### src/rtl/serial_adder.sv
// Bit-serial WIDTH-bit adder: one full-adder stage plus a carry flop, LSB first.
// Optional signed-overflow flag is built when SERIAL_ADDER_OVF_EN is defined.
module serial_adder #(
    parameter int WIDTH = 8
) (
    input  logic             clk,
    input  logic             rst_n,
    input  logic             start,
    input  logic [WIDTH-1:0] a,
    input  logic [WIDTH-1:0] b,
    input  logic             cin,
    output logic             busy,
    output logic             done,
    output logic [WIDTH-1:0] sum,
    output logic             cout,
    output logic             ovf
);

    localparam int CW = (WIDTH > 1) ? $clog2(WIDTH) : 1;
    localparam int RW = WIDTH - 1;

    typedef enum logic [1:0] {
        IDLE,
        RUN,
        DONE
    } state_t;

    state_t           state;
    logic [WIDTH-1:0] a_sr;
    logic [WIDTH-1:0] b_sr;
    logic [RW-1:0]    res_sr;
    logic             carry;
    logic [CW-1:0]    cnt;

    logic bit_sum;
    logic bit_carry;
    logic last_bit;

    assign bit_sum   = a_sr[0] ^ b_sr[0] ^ carry;
    assign bit_carry = ((a_sr[0] ^ b_sr[0]) & carry) | (a_sr[0] & b_sr[0]);
    assign last_bit  = (cnt == CW'(WIDTH - 1));

    // The result register only needs WIDTH-1 bits: the MSB comes straight
    // from the adder on the final edge when sum is written.
    always_ff @(posedge clk or negedge rst_n) begin
        if (!rst_n) begin
            state  <= IDLE;
            a_sr   <= '0;
            b_sr   <= '0;
            res_sr <= '0;
            carry  <= 1'b0;
            cnt    <= '0;
            busy   <= 1'b0;
            done   <= 1'b0;
            sum    <= '0;
            cout   <= 1'b0;
`ifdef SERIAL_ADDER_OVF_EN
            ovf    <= 1'b0;
`endif
        end else begin
            case (state)
                IDLE, DONE: begin
                    done <= 1'b0;
                    if (start) begin
                        a_sr   <= a;
                        b_sr   <= b;
                        carry  <= cin;
                        cnt    <= '0;
                        res_sr <= '0;
                        busy   <= 1'b1;
                        state  <= RUN;
                    end else begin
                        busy  <= 1'b0;
                        state <= IDLE;
                    end
                end
                RUN: begin
                    a_sr   <= a_sr >> 1;
                    b_sr   <= b_sr >> 1;
                    carry  <= bit_carry;
                    res_sr <= (res_sr >> 1) | (RW'(bit_sum) << (RW - 1));
                    if (last_bit) begin
                        sum   <= {bit_sum, res_sr};
                        cout  <= bit_carry;
`ifdef SERIAL_ADDER_OVF_EN
                        // carry still holds the carry into the MSB here
                        ovf   <= carry ^ bit_carry;
`endif
                        busy  <= 1'b0;
                        done  <= 1'b1;
                        state <= DONE;
                    end else begin
                        cnt <= cnt + CW'(1);
                    end
                end
                default: begin
                    busy  <= 1'b0;
                    done  <= 1'b0;
                    state <= IDLE;
                end
            endcase
        end
    end

`ifndef SERIAL_ADDER_OVF_EN
    assign ovf = 1'b0;
`endif

endmodule

### config.mk
export PLATFORM = asap7
export DESIGN_NAME = serial_adder
export DESIGN_NICKNAME = d
export VERILOG_FILES = /design/src/rtl/serial_adder.sv
export SDC_FILE = /design/constraint.sdc
export NUM_CORES = 1
export LEC_CHECK = 0
export CAP_MARGIN = 0
export CORE_MARGIN = 2
export CORE_UTILIZATION = 62
export CORNER = BC
export CTS_CLUSTER_SIZE = 30
export DETAILED_ROUTE_END_ITERATION = 8
export DONT_BUFFER_PORTS = 1
export GPL_TIMING_DRIVEN = 1
export PLACE_DENSITY = 0.89
export REMOVE_ABC_BUFFERS = 1
export SYNTH_ARGS = -nofsm -noshare
export SYNTH_HDL_FRONTEND = slang
export SYNTH_SLANG_ARGS = --single-unit
### constraint.sdc
# times in ps, capacitances in fF
create_clock -name clk -period 200 [get_ports clk]
set_input_delay 40 -clock clk [delete_from_list [all_inputs] [get_ports clk]]
set_output_delay 40 -clock clk [all_outputs]
set_load 1 [all_outputs]
Yosys cells after proc, flatten, opt, wreduce, memory -nomap -nowiden

Cells that the tools add are included.

Equal/unequal tests: 6
Reduce and logical (&&, ||, !) cells: 6
$add $sub $neg: 1
Muxes and demuxes: 19
Bitwise gates (word level): 6

Operators with widths:

| kind                  | count |
|---|---|
| $pmux W8 S2           | 2 |
| $mux W8               | 2 |
| $pmux W7 S2           | 1 |
| $mux W7               | 1 |
| $or A6 B7 Y7          | 1 |
| $mux W1               | 6 |
| $mux W3               | 2 |
| $ne A2 B2 Y1 const B  | 3 |
| $pmux W3 S2           | 1 |
| $pmux W1 S2           | 2 |
| $pmux W2 S2           | 1 |
| $reduce_and A2 Y1     | 2 |
| $add A3 B1 Y3 const B | 1 |
| $eq A3 B3 Y1 const B  | 1 |
| $reduce_and A3 Y1     | 1 |
| $and A1 B1 Y1         | 2 |
| $eq A2 B1 Y1 const B  | 1 |
| $eq A2 B2 Y1 const B  | 1 |
| $logic_not A2 Y1      | 1 |
| $mux W2               | 1 |
| $reduce_bool A2 Y1    | 1 |
| $reduce_or A2 Y1      | 1 |
| $xor A1 B1 Y1         | 2 |
| $or A1 B1 Y1          | 1 |

Flip-flop bits (word level): 40

Depth between registers and ports, before layout

Gate-level depths: netlist (run 1).

Word-level depth: 4
Gate-level depth with buffers: 5
Depth with buffers taken out: 4

Least setup slack after synthesis (run 1)

Ideal clock, no wire load.

Path type: reg2reg
Start: reg, netlist name busy
End: reg cout
Data arrival time: 131.5 ps
Clock period less this slack: 146.5 ps
Path buffers: 2
Path slack: 53.5 ps
Stages on the path, launching flop included: 5
Data required time: 185.0 ps
Path through: DFFASRHQNx1 -> BUFx2 -> OR3x1 -> BUFx6f -> AOI21x1

RTL lines:

| element              | RTL line | text |
|---|---|---|
| to (signal assigned) | 84       | `cout <= bit_carry;` |
| to (decl)            | 15       | `output logic cout,` |

Worst setup path after layout (run 1)

Start: reg cnt[0]
End: reg sum[7]

Word-level cells in the longest chain between the ends: 2

Ends and longest elaborated chain:

| element                     | RTL line | text |
|---|---|---|
| from (decl)                 | 33       | `logic [CW-1:0] cnt;` |
| from (signal assigned)      | 93       | `cnt <= cnt + CW'(1);` |
| $eq A3 B3 Y1                | 41       | `assign last_bit = (cnt == CW'(WIDTH - 1));` |
| $reduce_and A2 Y1 (no line) | --       |  |
| to (signal assigned)        | 83       | `sum <= {bit_sum, res_sr};` |
| to (decl)                   | 14       | `output logic [WIDTH-1:0] sum,` |

Every way passes these cells.
A chain may end at the register's enable or synchronous reset.

==> results_dict.tcl, run 1 <==
set metrics [dict create \
    outcome "completed" \
    syn-cell-area_um2 26.0 \
    grt.overflow.total 0 \
    drc 0 \
    row_count 23 \
    clk_latency_ps 38 \
    async_flop_share_pct 100 \
    cts_root_buf "BUFx2" \
    yosysSeqAreaShare_pct 55.5 \
    synthFlopType "DFFASRHQNx1" \
    track_usage_pct 5.22 \
    critical_path_required_ps 224 \
    viasPerCell 7.00 \
    cts_tree "built" \
    grt_max_degree 39 \
    first_global_vias 1518 \
    io_pins 32 \
    skew_ps 3.06 \
    worst_setup_hold_path_clk_slew_ps 23 \
    hold_viol 0 \
    crit_path_top_delay_cell "DFFASRHQNx1" \
    path_cells "OR3x1 > OR3x1 > AOI21x1" \
    synthSimpleGateAreaFrac_pct 12.4 \
    synth_cell_types 27 \
    route.m3.wl_um 212 \
    synthAdderAreaFrac_pct 0.787 \
    fin_crit_ps 170 \
    fin_crit_sh_pct 85.2 \
    vias 1707 \
    p_sw_share_pct 39.7 \
    r2r_start "cnt[0]" \
    cp-start-kind "flop" \
    grt_setup_unrepaired "no" \
    drt-total-wl_um 456 \
    intPower_w 0.000739 \
    fin_ws_ps 29.5 \
    wl_m2_um 146 \
    powerDensity_mw_per_mm2 42500 \
    r2r_slack_ps 30 \
    initial_utilization_pct 65.6 \
    htreeDepth 2 \
    yosys-top-cells-count "38 x DFFASRHQNx1, 30 x INVx1, 16 x AND3x1" \
    route.m4.wl_um 55 \
    synth_area_leader_cell "DFFASRHQNx1" \
    finalSetupTns_ps 0 \
    seq_power_share_pct 45.8 \
    min_from "b[7]" \
    numCtsBuffers 5 \
    clock_sinks 38 \
    syn_to_final_growth_pct 11.0 \
    synth.ff_latch_count 38 \
    p_switching_w 0.000486 \
    power.leakage_nw 10.5 \
    synthTopCellsByArea "DFFASRHQNx1 56%, AO221x1 8.4%, AND3x1 5.4%" \
    clk_path_buf_depth 2 \
    ys_warn_count 1 \
    drive_gt1_share_pct 10.6 \
    cp-end-kind "flop" \
    die_width_um 10.5 \
    synth_xor_area_share_pct 0.618 \
    crit_path_max_incr_delay_ps 58 \
    critPathBufInv 0 \
    fillers 202 \
    synth_compound_area_share_pct 20.6 \
    vdd_drop_max_uv 12400 \
    diodes 0 \
    pre_cts_ws_ps 35.1 \
    drv_slew 0 \
    setup_viol_count_final 0 \
    die_h_um 10.5 \
    critPathKind "reg -> reg" \
    holdPathStages 1 \
    synth_comb_area_leader "compound AO/OA/AOI/OAI gates" \
    regToRegEndpoint "sum[7]" \
    fmax_mhz 5870 \
    crit_start "cnt[0]" \
    hold_end "b_sr[7]" \
    clkPwrFrac_pct 10.9 \
    final_antenna_net_count 0 \
    cpMostUsedCell "OR3x1" \
    crit_fanout 10 \
    syn_area_per_cell_um2 0.162 \
    die_area_um2 110 \
    layout.nets 219 \
    netlist_instances 160 \
    timing.slew.headroom_pct 63.0 \
    coreArea_um2 39.6 \
    dp_hpwl_um 340 \
    place_congestion 0.495 \
    dr.pass1.iters 4 \
    drtIter0Drc 99 \
    grt_pass1_wl_um 748 \
    rr_worst_depth 3 \
    worst_pin_slew_ps 118 \
    maxCapViolCount 0 \
    worst_path_dominant_cell_family "simple AND/OR/NAND/NOR gates" \
    synth_top_area_share_pct 55.5 \
    arrival_ps 195 \
    port-buffer-count 0 \
    wire_per_inst_um 1.87 \
    synth_most_common_cell "DFFASRHQNx1" \
    hold_path_class "in -> reg" \
    combPwrFrac_pct 43.3 \
]
[per-stage QoR]
stage | cell area [um^2] | hold WS (ps) | util, % | total power (W) | instances
after floorplan | 26.5 | 23.1 | - | 0.00102 | 186
after CTS | 28.7 | 3.12 | 72.6 | 0.00122 | 243
after global routing | 28.8 | 0.271 | 72.8 | 0.00127 | 244
final | 28.8 | 3.51 | 72.8 | 0.00123 | 244
after global placement | 28.1 | 24.2 | 71.1 | 0.00107 | 235
after detailed placement | 28.1 | 24.0 | 71.1 | 0.00109 | 235
[area by class of cell]
| cell class | count | area (um^2) | share of cell area (%) |
|---|---|---|---|
| inverter | 33 | 1.50 | 5.21 |
| tap | 46 | 1.34 | 4.66 |
| multi-input combinational | 76 | 8.92 | 31.0 |
| timing repair buffer | 5 | 0.423 | 1.47 |
| clock buffer | 7 | 0.510 | 1.77 |
| sequential | 38 | 14.4 | 50.0 |
| tie | 39 | 1.71 | 5.92 |
[worst max path at each step]
| stage | to | slack, ps | cells past startpoint |
|---|---|---|---|
| final | sum[7] | 30 | 3 |
| after global routing | busy | 25 | 2 |
| after CTS | busy | 2 | 2 |
| after detailed placement | sum[7] | 35 | 3 |
| after global placement | res_sr[3] | 39 | 4 |
| after floorplan | res_sr[0] | 4 | 3 |
[cell families (layout without fill, tap and decap cells)]
group / after synthesis / count (layout)
buffers and inverters: 44 / 45
xor gates and xnor gates: 1 / 1
adders and majority gates: 1 / 1
AOI/OAI and AO/OA: 41 / 41
other: 2 / 39
and+or+nand+nor: 33 / 33
DFF: 38 / 38
[per-layer routing]
layer	global-route usage, %	up-vias	part of all wire [%]
M7	0	-	0
M6	0	0	0
M5	3.11	0	9.0
M4	2.26	28	12
M3	9.40	136	46
M2	11.1	950	32
M1	-	593	-
[power groups by stage]
stage               clock [W]  combinational, W  sequential (W)
finish               0.000133          0.000531        0.000561
global placement            0          0.000499        0.000575
CTS                  0.000134          0.000518        0.000571
global route         0.000143          0.000560        0.000569
detailed placement          0          0.000511        0.000579
floorplan                   0          0.000433        0.000585
[flip-flops by register name, summed over array words and instances, names as in the netlist]
register	count
b_sr	8
busy	1
cout	1
sum	8
res_sr	7
a_sr	8
state	1
carry	1
cnt	3
[layout by cell type, fill, tap and decap left out, types with 2 or more instances in the layout]
| master | synthesis | final |
|---|---|---|
| DFFASRHQNx1 | 38 | 38 |
| TIEHIx1 | 1 | 38 |
| INVx1 | 30 | 30 |
| AND3x1 | 16 | 16 |
| AO221x1 | 15 | 15 |
| AND4x1 | 9 | 9 |
| AOI21x1 | 9 | 9 |
| OAI22x1 | 8 | 8 |
| BUFx2 | 5 | 8 |
| AO32x1 | 4 | 4 |
| BUFx3 | 3 | 4 |
| OR3x1 | 3 | 3 |
| AO21x1 | 3 | 3 |
| INVx2 | 2 | 2 |
[worst register-to-register path, stage by stage (launching register included)]
cell	delay (ps)
DFFASRHQNx1	58
OR3x1	29
OR3x1	50
AOI21x1	20
[timing repair]
action / in CTS / in global routing
setup endpoints to repair: 0 / 1
resized for setup: 0 / 0
endpoints found under the hold margin: 38 / 0
hold buffers: 1 / 0
setup buffers: 0 / 1
Note: power is estimated with default switching activity, not from simulation.
==> inputs of run 2 (changes only) <==
--- a/config.mk
+++ b/config.mk
@@ -5,13 +5,13 @@
 export SDC_FILE = /design/constraint.sdc
 export NUM_CORES = 1
 export LEC_CHECK = 0
+export BUFFER_PORTS_ARGS = -buffer_cell BUFx2_ASAP7_75t_R
 export CAP_MARGIN = 0
 export CORE_MARGIN = 2
-export CORE_UTILIZATION = 62
+export CORE_UTILIZATION = 56
 export CORNER = BC
 export CTS_CLUSTER_SIZE = 30
 export DETAILED_ROUTE_END_ITERATION = 8
-export DONT_BUFFER_PORTS = 1
 export GPL_TIMING_DRIVEN = 1
 export PLACE_DENSITY = 0.89
 export REMOVE_ABC_BUFFERS = 1
==> run 2 against run 1 <==
  * Non-clock buffer count up 28
  * Critical endpoint is now busy
  * Sequential power up 2%
  * Largest power group is now combinational cells
  * Register-to-register slack about the same
==> results_dict.tcl, run 2 (same netlist as run 1, synthesis figures left out) <==
set metrics [dict create \
    dr.pass1.iters 3 \
    hold_buffers 0 \
    crit_fanout 9 \
    largestRegisters "a_sr (8), b_sr (8), sum (8)" \
    route.m4.wl_um 48 \
    ctsResizeCount 0 \
    postCtsSetupRepairBufs 0 \
    clk_latency_ps 38 \
    power.leakage_nw 12.1 \
    worst_pin_slew_ps 124 \
    maxCapViolCount 0 \
    skew_ps 3.88 \
    grt_max_degree 39 \
    drv_slew 0 \
    most-common-layout-cells "38 x DFFASRHQNx1, 38 x TIEHIx1, 36 x BUFx2" \
    timing.slew.headroom_pct 61.2 \
    cts_tree "built" \
    fin_crit_ps 189 \
    fillers 214 \
    drive_gt1_share_pct 22.0 \
    io_pins 32 \
    fin_ws_ps 10.7 \
    place_congestion 0.505 \
    row_count 24 \
    viasPerCell 6.45 \
    initial_utilization_pct 59.3 \
    vias 1775 \
    drt-total-wl_um 469 \
    finalSetupTns_ps 0 \
    finalNonFillerCells 275 \
    drtIter0Drc 86 \
    cts_root_buf "BUFx2" \
    coreArea_um2 43.7 \
    vdd_drop_max_uv 9310 \
    cp-start-kind "flop" \
    htreeDepth 2 \
    layout.nets 247 \
    final_antenna_net_count 0 \
    die_area_um2 117 \
    arrival_ps 149 \
    first_global_vias 1602 \
    syn_to_final_growth_pct 20.3 \
    track_usage_pct 5.13 \
    grt_setup_unrepaired "no" \
    cp-end-kind "output port" \
    wire_per_inst_um 1.71 \
    drc 0 \
    worst_setup_hold_path_clk_slew_ps 26 \
    route.m3.wl_um 223 \
    die_width_um 10.8 \
    critical_path_required_ps 160 \
    powerDensity_mw_per_mm2 42600 \
    die_h_um 10.8 \
    grt_pass1_wl_um 759 \
    wl_m2_um 156 \
    clk_path_buf_depth 2 \
    hold_path_class "in -> reg" \
    setup_viol_count_final 0 \
    final_area_um2 31.2 \
    clock_sinks 38 \
    outcome "completed" \
    fin_crit_sh_pct 94.6 \
    fmax_mhz 5280 \
    numCtsBuffers 5 \
    dp_hpwl_um 353 \
    grt.overflow.total 0 \
    placedCellCount 267 \
    placed_area_um2 30.4 \
    hold_viol 0 \
    diodes 0 \
    critPathKind "reg -> out" \
    r2r_slack_ps 30 \
    port-buffer-count 30 \
    pre_cts_ws_ps 34.3 \
]
-- run 2: cell types whose count changed in the layout (fill, tap and decap cells not counted) --
| cell | before | now |
|---|---|---|
| BUFx2 | 8 | 36 |
| BUFx8 | 0 | 1 |
| BUFx12 | 0 | 1 |
| BUFx3 | 4 | 3 |
-- run 2: area by class of cell --
| type | count | area [um^2] | share of cell area [%] |
|---|---|---|---|
| well taps | 48 | 1.40 | 4.48 |
| inverters | 33 | 1.50 | 4.81 |
| flip-flops and latches | 38 | 14.4 | 46.1 |
| multi-input cells | 76 | 8.92 | 28.6 |
| repair buffers | 33 | 2.45 | 7.84 |
| clock buffers | 8 | 0.846 | 2.71 |
| tie cells | 39 | 1.71 | 5.46 |
-- run 2: per-layer routing --
metal	GRT usage, %	part of all wire (%)	vias to the layer above
M4	1.98	10	29
M6	0	0	0
M3	9.62	48	140
M5	2.91	8.5	0
M2	10.7	33	956
M7	0	0	-
M1	-	-	650
-- run 2: critical path: stages (launching register included) --
cell	delay, ps
DFFASRHQNx1	65
INVx2	25
BUFx2	19
-- run 2: per-stage QoR --
| stage | util, % | hold WS [ps] | power [W] |
|---|---|---|---|
| after global placement | 69.5 | 38.7 | 0.00114 |
| after global routing | 71.4 | 11.2 | 0.00138 |
| after detailed placement | 69.5 | 38.7 | 0.00115 |
| after floorplan | - | 23.1 | 0.00102 |
| final | 71.4 | 13.1 | 0.00133 |
| after CTS | 71.4 | 13.7 | 0.00133 |
-- run 2: final timing paths --
check / start / to / cells after the start
worst max-delay path: busy / busy / 2
worst min-delay path: a[7] / a_sr[7] / 2
worst max register to register: cnt[0] / sum[0] / 3
worst min register to register: res_sr[0] / res_sr[0] / 1
max in group asynchronous: rst_n / cnt[1] / 1
min in group asynchronous: rst_n / res_sr[3] / 1
-- run 2: power breakdown --
| part | total [W] | internal [W] | switching [W] |
|---|---|---|---|
| sequential | 0.000570 | 0.000466 | 0.000104 |
| clock | 0.000188 | 0.0000961 | 0.0000916 |
| combinational | 0.000573 | 0.000262 | 0.000311 |
| total | 0.00133 | 0.000824 | 0.000507 |
==> inputs of run 3 (changes only) <==
--- a/config.mk
+++ b/config.mk
@@ -8,12 +8,13 @@
 export BUFFER_PORTS_ARGS = -buffer_cell BUFx2_ASAP7_75t_R
 export CAP_MARGIN = 0
 export CORE_MARGIN = 2
-export CORE_UTILIZATION = 56
+export CORE_UTILIZATION = 30
 export CORNER = BC
 export CTS_CLUSTER_SIZE = 30
 export DETAILED_ROUTE_END_ITERATION = 8
 export GPL_TIMING_DRIVEN = 1
-export PLACE_DENSITY = 0.89
+export PLACE_DENSITY = 0.47
+export RECOVER_POWER = 50
 export REMOVE_ABC_BUFFERS = 1
 export SYNTH_ARGS = -nofsm -noshare
 export SYNTH_HDL_FRONTEND = slang
==> run 3 against run 2 <==
  * Sequential power shrank 2%
  * Critical path depth is the same
  * First-iteration DRC count shrank 37%
  * Flip-flop and latch count is the same
  * Register-to-register slack gained 4 ps
  * Setup slack gained 2.0 ps
  * Combinational power grew 2%
==> results_dict.tcl, run 3 (same netlist as run 1, synthesis figures left out) <==
set metrics [dict create \
    vdd_drop_max_uv 7630 \
    arrival_ps 147 \
    timing.slew.headroom_pct 60.9 \
    fmax_mhz 5340 \
    hold_viol 0 \
    largestRegisters "a_sr (8), b_sr (8), sum (8)" \
    worst_setup_hold_path_clk_slew_ps 26 \
    route.m3.wl_um 248 \
    dp_hpwl_um 372 \
    vias 1770 \
    drc 0 \
    coreArea_um2 82.3 \
    cp-end-kind "output port" \
    wl_m2_um 206 \
    layout.nets 250 \
    final_area_um2 31.7 \
    maxCapViolCount 0 \
    fin_crit_sh_pct 93.6 \
    p_sw_share_pct 39.2 \
    worst_path_dominant_cell_family "flip-flops" \
    die_h_um 13.3 \
    final_antenna_net_count 0 \
    finalNonFillerCells 296 \
    drv_slew 0 \
    ctsResizeCount 0 \
    crit_path_max_incr_delay_ps 65 \
    grt_pass1_wl_um 812 \
    path_cells "INVx2 > BUFx2" \
    worst_pin_slew_ps 125 \
    drtIter0Drc 54 \
    critical_path_required_ps 160 \
    skew_ps 4.26 \
    dr.pass1.iters 4 \
    fin_ws_ps 12.8 \
    outcome "completed" \
    viasPerCell 5.98 \
    row_count 33 \
    track_usage_pct 3.56 \
    power.leakage_nw 11.9 \
    seq_power_share_pct 43.4 \
    p_switching_w 0.000504 \
    placedCellCount 288 \
    clkPwrFrac_pct 11.0 \
    drive_gt1_share_pct 23.0 \
    die_area_um2 177 \
    crit_path_top_delay_cell "DFFASRHQNx1" \
    first_global_vias 1586 \
    combPwrFrac_pct 45.6 \
    clk_latency_ps 38 \
    critPathBufInv 2 \
    most-common-layout-cells "38 x DFFASRHQNx1, 38 x TIEHIx1, 37 x BUFx2" \
    route.m4.wl_um 29 \
    setup_viol_count_final 0 \
    fin_crit_ps 187 \
    critPathKind "reg -> out" \
    htreeDepth 2 \
    hold_buffers 0 \
    drt-total-wl_um 514 \
    grt.overflow.total 0 \
    pre_cts_ws_ps 37.7 \
    grt_setup_unrepaired "no" \
    numCtsBuffers 5 \
    grt_max_degree 39 \
    place_congestion 0.514 \
    cts_root_buf "BUFx2" \
    postCtsSetupRepairBufs 0 \
    intPower_w 0.000783 \
    powerDensity_mw_per_mm2 40600 \
    fillers 449 \
    syn_to_final_growth_pct 22.1 \
    wire_per_inst_um 1.74 \
    diodes 0 \
    final_util_pct 38.5 \
    finalSetupTns_ps 0 \
    clock_sinks 38 \
    cp-start-kind "flop" \
    clk_path_buf_depth 2 \
    crit_fanout 9 \
    placed_area_um2 31.2 \
    io_pins 32 \
    hold_path_class "in -> reg" \
    initial_utilization_pct 31.5 \
    port-buffer-count 30 \
    die_width_um 13.3 \
    cts_tree "built" \
]
## run 3: power groups by stage
stage / combinational [W] / sequential, W / clock [W]
floorplan: 0.000433 / 0.000585 / 0
finish: 0.000587 / 0.000559 / 0.000141
global route: 0.000623 / 0.000567 / 0.000154
global placement: 0.000596 / 0.000569 / 0
CTS: 0.000599 / 0.000560 / 0.000147
detailed placement: 0.000598 / 0.000570 / 0
## run 3: area by class of cell
cell class | count | area, um^2 | share of cell area, %
flip-flops and latches | 38 | 14.4 | 45.4
inverters | 33 | 1.50 | 4.74
well taps | 66 | 1.92 | 6.07
repair buffers | 36 | 2.71 | 8.56
multi-input cells | 76 | 8.86 | 28.0
tie cells | 39 | 1.71 | 5.38
clock buffers | 7 | 0.510 | 1.61
clock inverters | 1 | 0.0729 | 0.230
## run 3: final timing paths
kind                           start         to  slack, ps  depth (start not counted)
max in group asynchronous      rst_n    b_sr[1]        155                          1
hold / removal                  a[7]    a_sr[7]         14                          2
setup / recovery                busy       busy         13                          2
hold reg to reg            res_sr[0]  res_sr[0]         39                          1
min in group asynchronous      rst_n     cnt[1]         21                          1
setup reg to reg              cnt[2]     sum[0]         35                          3
## run 3: metal layers
metal	GRT usage (%)	share of wire, %
M6	0	0
M4	1.15	5.6
M3	6.72	48
M7	0	0
M5	1.72	5.6
M2	7.91	40
## run 3: stage by stage
| stage | power, W | hold slack [ps] |
|---|---|---|
| 2_1_floorplan | 0.00102 | 23.1 |
| 3_3_place_gp | 0.00116 | 38.7 |
| 3_5_place_dp | 0.00117 | 39.1 |
| 4_1_cts | 0.00131 | 12.0 |
| 5_1_grt | 0.00134 | 10.3 |
| 6_report | 0.00129 | 13.7 |
## run 3: worst register-to-register path, stage delays in order (launching register included)
cell and delay (ps):
DFFASRHQNx1 56, OR3x1 27, OR3x1 51, AOI21x1 19
